--- src/rtl/switch_cfg_pkg.sv ---
// Shared definitions for the switch-matrix configuration loader:
// entry layout, source-side encodings, FSM states and the CRC-8 step.
package switch_cfg_pkg;

    localparam int ENTRY_W = 6;

    localparam logic [2:0] SRC_OPEN   = 3'd0;
    localparam logic [2:0] SRC_TOP    = 3'd1;
    localparam logic [2:0] SRC_RIGHT  = 3'd2;
    localparam logic [2:0] SRC_BOTTOM = 3'd3;
    localparam logic [2:0] SRC_LEFT   = 3'd4;

    localparam logic [7:0] CRC_POLY = 8'h07;

    typedef enum logic [2:0] {
        ST_IDLE,
        ST_SYNC,
        ST_LOAD,
        ST_CHECK,
        ST_COMMIT
    } state_e;

    // One serial CRC-8 step, MSB-first, no reflection.
    function automatic logic [7:0] crc8_step(input logic [7:0] crc, input logic b);
        logic fb;
        fb = crc[7] ^ b;
        return {crc[6:0], 1'b0} ^ (fb ? CRC_POLY : 8'h00);
    endfunction

endpackage

--- src/rtl/switch_cfg_crc8.sv ---
// Serial CRC-8 accumulator, one bit per enabled cycle.
// Only instantiated when CFG_CRC_EN is defined.
module switch_cfg_crc8
    import switch_cfg_pkg::*;
(
    input  logic       clk,
    input  logic       rst_n,
    input  logic       clr_i,
    input  logic       en_i,
    input  logic       bit_i,
    output logic [7:0] crc_o
);

    logic [7:0] crc_q;
    logic [7:0] crc_d;

    // Clear has priority over accumulating a bit.
    always_comb begin
        crc_d = crc_q;
        if (clr_i) begin
            crc_d = '0;
        end else if (en_i) begin
            crc_d = crc8_step(crc_q, bit_i);
        end
    end

    // CRC register.
    always_ff @(posedge clk or negedge rst_n) begin
        if (!rst_n) begin
            crc_q <= '0;
        end else begin
            crc_q <= crc_d;
        end
    end

    assign crc_o = crc_q;

endmodule

--- src/rtl/switch_cfg_loader.sv ---
// Serial loader for the switch-matrix configuration word.
// Frame: sync word, then one 6-bit entry per pin (MSB first), optionally
// followed by an 8-bit CRC when CFG_CRC_EN is defined.
//
// state     | meaning
// ----------+----------------------------------------------------------
// ST_IDLE   | no frame in progress, waiting for the first bit
// ST_SYNC   | sliding the sync shifter until it holds SYNC_WORD
// ST_LOAD   | shifting payload (and CRC) bits into the shadow register
// ST_CHECK  | one-cycle legality check of the complete shadow register
// ST_COMMIT | copy shadow into cfg_word
module switch_cfg_loader
    import switch_cfg_pkg::*;
#(
    parameter int         N_TB      = 5,
    parameter int         N_LR      = 4,
    parameter logic [7:0] SYNC_WORD = 8'hA5
) (
    input  logic                                   clk,
    input  logic                                   rst_n,
    input  logic                                   in_valid,
    input  logic                                   in_bit,
    output logic                                   in_ready,
    output logic [ENTRY_W*(2*N_TB+2*N_LR)-1:0]     cfg_word,
    output logic                                   cfg_done,
    output logic                                   cfg_err,
    output logic                                   busy
);

    localparam int N_ENT = 2*N_TB + 2*N_LR;
    localparam int CFG_W = ENTRY_W*N_ENT;
`ifdef CFG_CRC_EN
    localparam int CRC_BITS = 8;
`else
    localparam int CRC_BITS = 0;
`endif
    localparam int FRAME_BITS = CFG_W + CRC_BITS;
    localparam int CNT_W      = $clog2(FRAME_BITS);

    state_e               state_q, state_d;
    logic [7:0]           sync_q, sync_d, sync_shift;
    logic [CNT_W-1:0]     cnt_q, cnt_d;
    logic [2:0]           sub_q, sub_d;
    logic [ENTRY_W-2:0]   ent_q, ent_d;
    logic [CFG_W-1:0]     shadow_q, shadow_d;
    logic [CFG_W-1:0]     cfg_word_q;
    logic                 done_q, err_q;
    logic                 accept, in_payload, entry_bad, frame_bad;

    assign accept     = in_valid && in_ready;
    assign in_payload = cnt_q < CNT_W'(CFG_W);
    assign sync_shift = {sync_q[6:0], in_bit};

`ifdef CFG_CRC_EN
    logic [7:0] crc_rx_q, crc_rx_d, crc_calc;

    switch_cfg_crc8 u_crc (
        .clk   (clk),
        .rst_n (rst_n),
        .clr_i (state_q == ST_IDLE),
        .en_i  (accept && (state_q == ST_LOAD) && in_payload),
        .bit_i (in_bit),
        .crc_o (crc_calc)
    );
`endif

    // Legality of every entry: known source, index within that side's width.
    always_comb begin
        entry_bad = 1'b0;
        for (int k = 0; k < N_ENT; k++) begin
            case (shadow_q[ENTRY_W*k +: 3])
                SRC_OPEN: ;
                SRC_TOP, SRC_BOTTOM: begin
                    if (int'(shadow_q[ENTRY_W*k+3 +: 3]) >= N_TB) entry_bad = 1'b1;
                end
                SRC_LEFT, SRC_RIGHT: begin
                    if (int'(shadow_q[ENTRY_W*k+3 +: 3]) >= N_LR) entry_bad = 1'b1;
                end
                default: entry_bad = 1'b1;
            endcase
        end
    end

`ifdef CFG_CRC_EN
    assign frame_bad = entry_bad || (crc_rx_q != crc_calc);
`else
    assign frame_bad = entry_bad;
`endif

    // Next-state and datapath updates; all state holds when no bit transfers.
    always_comb begin
        state_d  = state_q;
        sync_d   = sync_q;
        cnt_d    = cnt_q;
        sub_d    = sub_q;
        ent_d    = ent_q;
        shadow_d = shadow_q;
`ifdef CFG_CRC_EN
        crc_rx_d = crc_rx_q;
`endif
        case (state_q)
            ST_IDLE, ST_SYNC: begin
                if (accept) begin
                    sync_d  = sync_shift;
                    state_d = (sync_shift == SYNC_WORD) ? ST_LOAD : ST_SYNC;
                end
            end
            ST_LOAD: begin
                if (accept) begin
                    cnt_d = cnt_q + CNT_W'(1);
                    if (in_payload) begin
                        // Entries are assembled whole and pushed in from the top,
                        // so the first entry received lands at bits [5:0].
                        if (sub_q == 3'd5) begin
                            shadow_d = {ent_q, in_bit, shadow_q[CFG_W-1:ENTRY_W]};
                            sub_d    = '0;
                        end else begin
                            ent_d = {ent_q[ENTRY_W-3:0], in_bit};
                            sub_d = sub_q + 3'd1;
                        end
                    end
`ifdef CFG_CRC_EN
                    else begin
                        crc_rx_d = {crc_rx_q[6:0], in_bit};
                    end
`endif
                    if (cnt_q == CNT_W'(FRAME_BITS-1)) state_d = ST_CHECK;
                end
            end
            ST_CHECK: begin
                state_d = frame_bad ? ST_IDLE : ST_COMMIT;
                sync_d  = '0;
                cnt_d   = '0;
                sub_d   = '0;
            end
            ST_COMMIT: begin
                state_d = ST_IDLE;
            end
            default: state_d = ST_IDLE;
        endcase
    end

    // FSM and frame-assembly registers.
    always_ff @(posedge clk or negedge rst_n) begin
        if (!rst_n) begin
            state_q  <= ST_IDLE;
            sync_q   <= '0;
            cnt_q    <= '0;
            sub_q    <= '0;
            ent_q    <= '0;
            shadow_q <= '0;
`ifdef CFG_CRC_EN
            crc_rx_q <= '0;
`endif
        end else begin
            state_q  <= state_d;
            sync_q   <= sync_d;
            cnt_q    <= cnt_d;
            sub_q    <= sub_d;
            ent_q    <= ent_d;
            shadow_q <= shadow_d;
`ifdef CFG_CRC_EN
            crc_rx_q <= crc_rx_d;
`endif
        end
    end

    // Committed word and result pulses; done rises together with the new word.
    always_ff @(posedge clk or negedge rst_n) begin
        if (!rst_n) begin
            cfg_word_q <= '0;
            done_q     <= 1'b0;
            err_q      <= 1'b0;
        end else begin
            if (state_q == ST_COMMIT) cfg_word_q <= shadow_q;
            done_q <= (state_q == ST_COMMIT);
            err_q  <= (state_q == ST_CHECK) && frame_bad;
        end
    end

    assign cfg_word = cfg_word_q;
    assign cfg_done = done_q;
    assign cfg_err  = err_q;
    assign in_ready = (state_q == ST_IDLE) || (state_q == ST_SYNC) || (state_q == ST_LOAD);
    assign busy     = (state_q != ST_IDLE);

endmodule
--- config.mk ---
export PLATFORM = asap7
export DESIGN_NAME = switch_cfg_loader
export DESIGN_NICKNAME = d
export VERILOG_FILES = /design/src/rtl/switch_cfg_pkg.sv /design/src/rtl/switch_cfg_crc8.sv /design/src/rtl/switch_cfg_loader.sv
export SDC_FILE = /design/constraint.sdc
export NUM_CORES = 1
export LEC_CHECK = 0
export ABC_AREA = 1
export BUFFER_PORTS_ARGS = -buffer_cell BUFx4_ASAP7_75t_R
export CAP_MARGIN = 20
export CORE_MARGIN = 1
export CORE_UTILIZATION = 60
export CORNER = TC
export DETAILED_ROUTE_END_ITERATION = 12
export PLACE_DENSITY = 0.82
export SLEW_MARGIN = 20
export SYNTH_ARGS = -nofsm -noshare
export SYNTH_HDL_FRONTEND = slang
export SYNTH_SLANG_ARGS = --single-unit
export TNS_END_PERCENT = 30
--- constraint.sdc ---
# times in ps, capacitances in fF
create_clock -name clk -period 630 [get_ports clk]
set_input_delay 31.5 -clock clk [delete_from_list [all_inputs] [get_ports clk]]
set_output_delay 31.5 -clock clk [all_outputs]
set_load 2 [all_outputs]
==> reports/qor.csv, run 1 <==
metric,value,unit
largest net degree at the start of global routing,145,
Clock Path Buffers,3,
Worst setup startpoint,state_q[2],
Crit. End Element,register,
Gate Count Post-Synth,1175,
CTS tree,done,
# setup viols final,0,
final worst-path cycle share,60.6,%
Yosys top cell by area,DFFASRHQNx1,
Die W,18.7,µm
cell area after synthesis,168,µm²
Total GRT Usage,10.1,%
Setup crit start kind,register,
Slew @ Worst Pin,303,ps
Yosys Warn Count,1,
cells taking the most area after synthesis,"DFFASRHQNx1 55%, NOR2x1 13%, AO21x1 11%",
RSZ-0062 raised after global routing,no,
DR vias,10707,
top sig layer,M5,
skew final,7.69,ps
dominant synthesized flop cell,DFFASRHQNx1,
# clock sinks,243,
# DRC,0,
crit path time final,382,ps
post-CTS setup buffer count,0,
Syn Area/Cell,0.143,µm²
Critical Path AT,458,ps
Synth top cells by count,"243 x DFFASRHQNx1, 241 x NOR2x1, 225 x INVx1",
first-pass GRT wire length,4.71,mm
pwr dens,3550,nW/µm²
worst reg2reg path endpoint,shadow_q[51],
FF-to-FF path depth,9,
register area share after synthesis,54.9,%
fmax,2.62,GHz
M2 WL,1.04,mm
status,completed,
post-synth cell types,33,
port buffer count,115,
clock latency on the worst-skew pair,99,ps
Final Total Pwr,0.000706,W
total gr overflow,0,
Max-slew headroom,5.26,%
total CTS buffers,28,
drt wl/cell,1.70,µm
share of cells above drive strength 1,14.7,%
vias per cell,6.43,
Routed Antenna Nets,0,
final wirelength,2.84,mm
vias in the first global route,9705,
core region area,275,µm²
# hold bufs at CTS,11,
Critical Path RT,706,ps
minimum setup slack among reg-to-reg paths,248,ps
Initial Util,61.1,%
Site Rows,61,
Final Hold Fails,0,
crit path max fanout,70,
initial detailed-routing violation count,416,
Slew Limit Fails,0,
Root Buffer,BUFx4,
Leakage,168,nW
RR Startpoint,state_q[2],
routability cong.,0.541,
Final #Nets,1529,
worst hold path class,primary input to async pin,
Worst-path clk slew,16,ps
Final Non-Filler Cells,1665,
WL M3,1.39,mm
Yosys reg bits,243,
Die ar.,351,µm²
H-Tree Depth,1,
VDD IR max,3.36,mV
TritonRoute pass-1 iters,4,
DP Cell Count,1603,
Max-Cap Viols,0,
post-synth top area share,54.9,%
Synth async-reset ratio,100,%
crit path kind,register to register,
Area growth syn-to-layout,18.4,%
most frequent cell after synthesis,DFFASRHQNx1,
antenna cells,0,
Die Y,18.7,µm
setup TNS,0,ps
DP Wirelength,1.98,mm
"Core Util, Final",72.3,%
WL M4,324,µm
I/O Pins,116,
==> how the worst max path moves through the flow <==
| stage | end | slack, ps | cells after the start |
|---|---|---|---|
| after floorplan | shadow_q[35] | 355 | 8 |
| after global placement | shadow_q[51] | 276 | 6 |
| after detailed placement | shadow_q[52] | 270 | 6 |
| after CTS | shadow_q[52] | 266 | 6 |
| after global routing | shadow_q[52] | 242 | 9 |
| final | shadow_q[51] | 248 | 9 |
==> cells in the final DEF (no fill, tap or decap), types with 2 or more instances in the layout <==
master       Yosys  layout
NAND2x1         71      71
AND2x2           4       4
NOR3x1           2       2
OAI21x1         17      17
OR3x1            3       3
DFFASRHQNx1    243     243
BUFx24           0       2
AOI22x1          2       2
AND4x1           4       4
NOR2x1         241     241
TIEHIx1          1     243
OAI22x1          5       5
BUFx4            0     117
BUFx6f           2       3
BUFx3           17       2
OR2x2            3       3
BUFx10           0       5
AO21x1         211     211
BUFx8            0      34
AOI21x1         18      18
AO22x1           8       8
INVx2            2       2
INVx1          225     225
OA21x2          28      28
XOR2x2           4       4
BUFx2           32      20
NAND3x1         12      12
AND3x1           7       7
==> kinds of logic (layout without fill, tap and decap cells) <==
group           Yosys count  count (layout)  share of synthesized area [%]
simple gates            350             350                           19.0
compound gates          292             292                           16.7
buf+inv                 284             410                           8.97
flops                   243             243                           54.9
xor+xnor                  5               5                          0.478
other cells               1             243                         0.0261
==> where the power goes <==
part           switching (W)  internal [W]  total [W]  leakage, nW
sequential        0.00000166      0.000307   0.000308         40.4
combinational      0.0000226    0.00000439  0.0000271          117
clock               0.000153      0.000218   0.000370         9.77
total               0.000177      0.000529   0.000706          168
==> flip-flops by register name, indices dropped and copies added, names as in the netlist <==
signal and count:
cfg_word 108, shadow_q 108, cnt_q 7, sync_q 7
ent_q 5, state_q 3, sub_q 3, cfg_done 1
cfg_err 1
==> cell type report <==
class                      instances  area, µm²
inverter                         227       9.96
tap                              122       3.56
clock buffer                      48       7.35
timing repair buffer             135       14.5
fill                            1408       76.0
multi-input combinational        647       60.7
tie                              243       10.6
sequential                       243       92.1
==> through the flow <==
step           hold WS (ps)  cell area, µm²  setup slack (ps)
5_1_grt                6.18             199               242
3_3_place_gp           54.9             190               276
2_1_floorplan          10.3             178               355
4_1_cts                6.31             198               266
6_report               8.44             199               248
3_5_place_dp           50.8             190               270
==> critical path, stage by stage (launching register included) <==
cell         delay, ps
DFFASRHQNx1         75
INVx2               23
NOR2x2              16
AND3x4              30
AND4x1              23
BUFx6f              21
BUFx24              29
BUFx24              51
NAND2x1             25
OA21x2              24
==> layer usage <==
layer  up-vias  global-route usage (%)
M4          91                    2.27
M3         666                    19.9
M5           0                    2.01
M1        4060                       -
M7           -                       0
M2        5890                    25.7
M6           0                       0
(Power assumes the default switching activity.)
==> run 2: changes to the inputs <==
CORE_UTILIZATION = 54   (was 60)
PLACE_DENSITY = 0.78   (was 0.82)
clock period = 350 ps   (was 630 ps; I/O delays follow)
==> reports/qor.csv, run 2 (synthesis results as in run 1) <==
metric,value,unit,change
total gr overflow,0,,unchanged
M3 usage,18.4,%,-1.5 points
TritonRoute pass-1 iters,4,,unchanged
WP depth,7,,-2
vias per cell,6.35,,-1.3%
# setup viols final,0,,unchanged
Final Hold Fails,0,,unchanged
Site Rows,65,,+6.6%
CTS tree,done,,
core region area,309,µm²,+12%
fmax,2.93,GHz,+12%
# DRC,0,,unchanged
Total GRT Usage,9.25,%,-0.81 points
hold depth,5,,
antenna cells,0,,unchanged
skew final,7.66,ps,-0.0333 ps
Final Non-Filler Cells,1685,,+1.2%
VDD IR max,2.46,mV,-27%
Critical Path AT,430,ps,-28 ps
Initial Util,54.3,%,-6.7 points
Slew Limit Fails,0,,unchanged
post-CTS setup buffer count,0,,unchanged
Clock Path Buffers,3,,unchanged
FF-to-FF path depth,7,,-2
Max-Cap Viols,0,,unchanged
gr busiest metal,M2,,
# clock sinks,243,,unchanged
worst hold path class,primary input to register,,
Final #Nets,1540,,+0.72%
Die W,19.6,µm,+4.8%
Root Buffer,BUFx4,,
final wirelength,2.92,mm,+2.9%
routability cong.,0.551,,+1.9%
final worst-path cycle share,97.6,%,+37 points
Die ar.,385,µm²,+9.9%
Leakage,170,nW,+1.2%
most frequent cells in the layout,"243 x DFFASRHQNx1, 243 x TIEHIx1, 241 x NOR2x1",,
RSZ-0062 raised after global routing,no,,
share of cells above drive strength 1,15.4,%,+0.66 points
total CTS buffers,28,,unchanged
Hold WS,10.0,ps,+1.57 ps
Worst-path clk slew,15,ps,about the same
Crit path largest cell delay,74,ps,about the same
Area growth syn-to-layout,19.1,%,
critical-path cell list,INVx2 -> NOR2x2 -> AND3x4 -> AND4x1 -> BUFx24 -> NOR2x1 -> AO21x1,,
cell family with most CP delay,simple AND/OR/NAND/NOR gates,,
Crit. End Element,register,,
initial detailed-routing violation count,314,,-25%
crit path kind,register to register,,
pwr dens,6260,nW/µm²,+76%
Routed Antenna Nets,0,,unchanged
setup TNS,0,ps,unchanged
M2 Use GR,23.4,%,-2.3 points
H-Tree Depth,1,,unchanged
DP Wirelength,2.08,mm,+4.7%
clock latency on the worst-skew pair,99,ps,about the same
first-pass GRT wire length,4.80,mm,+1.8%
crit path time final,342,ps,-40.4 ps
global-route track usage on M4,2.01,%,-0.26 points
I/O Pins,116,,unchanged
Max-slew headroom,46.4,%,+41 points
DR vias,10694,,-0.12%
largest net degree at the start of global routing,108,,-26%
port buffer count,115,,unchanged
status,completed,,
DP Cell Count,1623,,+1.2%
Slew @ Worst Pin,172,ps,-132 ps
CP Buf/Inv Count,2,,-2
Critical Path RT,439,ps,-268 ps
drt wl/cell,1.73,µm,+1.7%
Die Y,19.6,µm,+4.8%
Slowest cell on crit path,DFFASRHQNx1,,
Setup crit start kind,register,,
crit path max fanout,96,,+37%
vias in the first global route,9790,,+0.88%
[run 2: worst min-delay path: stages]
cell	delay, ps
BUFx2	15
BUFx2	17
BUFx4	24
BUFx2	23
OA21x2	24
[run 2: final cells by class]
class | instances | area (µm²)
well taps | 130 | 3.79
flip-flops and latches | 243 | 92.1
tie cells | 243 | 10.6
clock buffers | 48 | 7.01
repair buffers | 146 | 15.7
inverters | 227 | 9.96
multi-input cells | 647 | 60.7
clock inverters | 1 | 0.0729
fillers | 1647 | 109
[run 2: timing repair]
action,in CTS,in global routing
hold buffers,12,1
endpoints found under the hold margin,202,6
endpoints found under the setup margin,0,0
[run 2: metrics by stage]
step	utilization [%]	area [µm²]	setup slack [ps]	power, W
finish	64.7	200	8.50	0.00125
global route	64.7	200	1.68	0.00129
CTS	64.7	200	31.3	0.00126
detailed placement	62.1	192	43.1	0.000615
global placement	62.1	192	48.7	0.000614
floorplan	-	178	75.0	0.000595
[run 2: per-layer routing]
metal,vias to the layer above,wire length (µm)
M7,-,0
M1,4083,-
M6,0,0
M3,613,1420
M2,5899,1120
M4,99,296
M5,0,76
[run 2: path summary, 6_finish.rpt]
check	from	slack [ps]	endpoint
worst max-delay path	state_q[2]	8	shadow_q[88]
min in group asynchronous	rst_n	14	cnt_q[0]
worst min register to register	ent_q[4]	67	shadow_q[107]
worst min-delay path	in_bit	10	ent_q[0]
worst max register to register	state_q[2]	8	shadow_q[88]
max in group asynchronous	rst_n	238	shadow_q[14]
[run 2: power by group]
group | internal [W] | total, W | switching (W)
Sequential | 0.000551 | 0.000554 | 0.00000296
Combinational | 0.00000880 | 0.0000501 | 0.0000412
Clock | 0.000370 | 0.000648 | 0.000278
==> run 3: changes to the inputs <==
SETUP_SLACK_MARGIN = 15.0   (was unset)
==> reports/qor.csv, run 3 (synthesis results as in run 1) <==
metric,value,unit,change
status,completed,,
CTS tree,done,,
setup TNS,0,ps,unchanged
Slowest cell on crit path,DFFASRHQNx1,,
antenna cells,0,,unchanged
worst reg2reg path endpoint,shadow_q[88],,
Final Hold Fails,0,,unchanged
total gr overflow,0,,unchanged
clock latency on the worst-skew pair,99,ps,about the same
share of cells above drive strength 1,15.8,%,+0.42 points
initial detailed-routing violation count,320,,+1.9%
final worst-path cycle share,93.0,%,-4.6 points
Crit. End Element,register,,
core region area,309,µm²,unchanged
Hold WS,10.0,ps,+0.00460 ps
DP Cell Count,1623,,unchanged
Max-slew headroom,45.0,%,-1.3 points
first-pass GRT wire length,4.80,mm,unchanged
Die ar.,385,µm²,unchanged
Leakage,170,nW,+0.58%
critical-path cell list,INVx2 -> NOR2x2 -> AND3x4 -> AND4x2 -> BUFx24 -> NOR2x1 -> AO21x1,,
skew final,7.61,ps,-0.0543 ps
final wirelength,2.93,mm,+0.45%
Final Non-Filler Cells,1688,,+0.18%
vias per cell,6.32,,-0.39%
Worst-path clk slew,15,ps,about the same
RSZ-0062 raised after global routing,no,,
worst hold path class,primary input to register,,
Clock Path Buffers,3,,unchanged
VDD IR max,2.45,mV,-0.18%
RR Startpoint,state_q[2],,
crit path time final,326,ps,-15.9 ps
Routed Antenna Nets,0,,unchanged
hold depth,5,,unchanged
vias in the first global route,9790,,unchanged
worst-case hold path end point,ent_q[0],,
I/O Pins,116,,unchanged
DR vias,10671,,-0.22%
Area growth syn-to-layout,19.4,%,
H-Tree Depth,1,,unchanged
Slew Limit Fails,0,,unchanged
drt wl/cell,1.74,µm,+0.27%
Site Rows,65,,unchanged
Critical Path RT,439,ps,about the same
Initial Util,54.3,%,unchanged
port buffer count,115,,unchanged
Die Y,19.6,µm,unchanged
# setup viols final,0,,unchanged
Critical Path AT,414,ps,-16 ps
crit path max fanout,96,,unchanged
minimum setup slack among reg-to-reg paths,24,ps,+16 ps
Slew @ Worst Pin,176,ps,+4.23 ps
Max-Cap Viols,0,,unchanged
# DRC,0,,unchanged
fmax,3.07,GHz,+4.9%
DP Wirelength,2.08,mm,unchanged
hold path startpoint,in_bit,,
Setup crit start kind,register,,
TritonRoute pass-1 iters,3,,-1
most frequent cells in the layout,"243 x DFFASRHQNx1, 243 x TIEHIx1, 238 x NOR2x1",,
routability cong.,0.551,,unchanged
Crit path largest cell delay,67,ps,-7 ps
FF-to-FF path depth,7,,unchanged
CP Buf/Inv Count,2,,unchanged
Total GRT Usage,9.25,%,unchanged
cell family with most CP delay,simple AND/OR/NAND/NOR gates,,
crit path kind,register to register,,
Final #Nets,1543,,+0.19%
# clock sinks,243,,unchanged
largest net degree at the start of global routing,108,,unchanged
pwr dens,6260,nW/µm²,about the same
total CTS buffers,28,,unchanged
Root Buffer,BUFx4,,
Die W,19.6,µm,unchanged
==> run 3: cell types whose count changed in the layout (fill, tap and decap cells not counted), sizes merged <==
cell	before	now
BUF	194	197
==> run 3: what timing repair did <==
item                                    4_1_cts  5_1_grt
hold endpoints to repair                    202        6
hold buffers                                 12        1
endpoints found under the setup margin        0       34
setup buffers                                 0        3
==> run 3: worst max path at each step <==
| stage | startpoint | end | slack [ps] | cells after the start |
|---|---|---|---|---|
| 2_1_floorplan | state_q[2] | shadow_q[35] | 75 | 8 |
| 3_3_place_gp | state_q[2] | shadow_q[10] | 49 | 7 |
| 3_5_place_dp | state_q[2] | shadow_q[15] | 43 | 7 |
| 4_1_cts | state_q[1] | in_ready | 31 | 4 |
| 5_1_grt | state_q[2] | shadow_q[84] | 10 | 7 |
| 6_report | state_q[2] | shadow_q[88] | 24 | 7 |
==> run 3: metal layers <==
metal  global-route usage, %  up-vias  wire [µm]
M7                         0        -          0
M6                         0        0          0
M5                      1.67        0         75
M4                      2.01       94        284
M3                      18.4      575       1440
M2                      23.4     5913       1130
M1                         -     4089          -
==> run 3: per-stage QoR <==
step	worst slack, ps	total power, W	utilization (%)	instance area [µm²]
final	24.4	0.00125	64.9	200
after global routing	10.1	0.00129	64.9	200
after CTS	31.3	0.00126	64.7	200
after detailed placement	43.1	0.000615	62.1	192
after global placement	48.7	0.000614	62.1	192
after floorplan	75.0	0.000595	-	178
==> run 3: worst reg2reg max path: stages (launching register included) <==
cell	delay, ps
DFFASRHQNx1	67
INVx2	18
NOR2x2	16
AND3x4	30
AND4x2	43
BUFx24	33
NOR2x1	84
AO21x1	27
==> run 3: area by class of cell <==
cell class                 instances  area, µm²
tap                              130       3.79
timing repair buffer             149       16.0
inverter                         227       9.96
tie                              243       10.6
multi-input combinational        647       60.8
sequential                       243       92.1
clock inverter                     1     0.0729
clock buffer                      48       7.01
fill                            1644        109
==> run 3: power by group <==
| group | internal [W] | total, W | leakage (nW) | switching (W) |
|---|---|---|---|---|
| sequential | 0.000551 | 0.000554 | 40.4 | 0.00000291 |
| clock | 0.000370 | 0.000649 | 9.27 | 0.000279 |
| combinational | 0.00000913 | 0.0000506 | 121 | 0.0000414 |
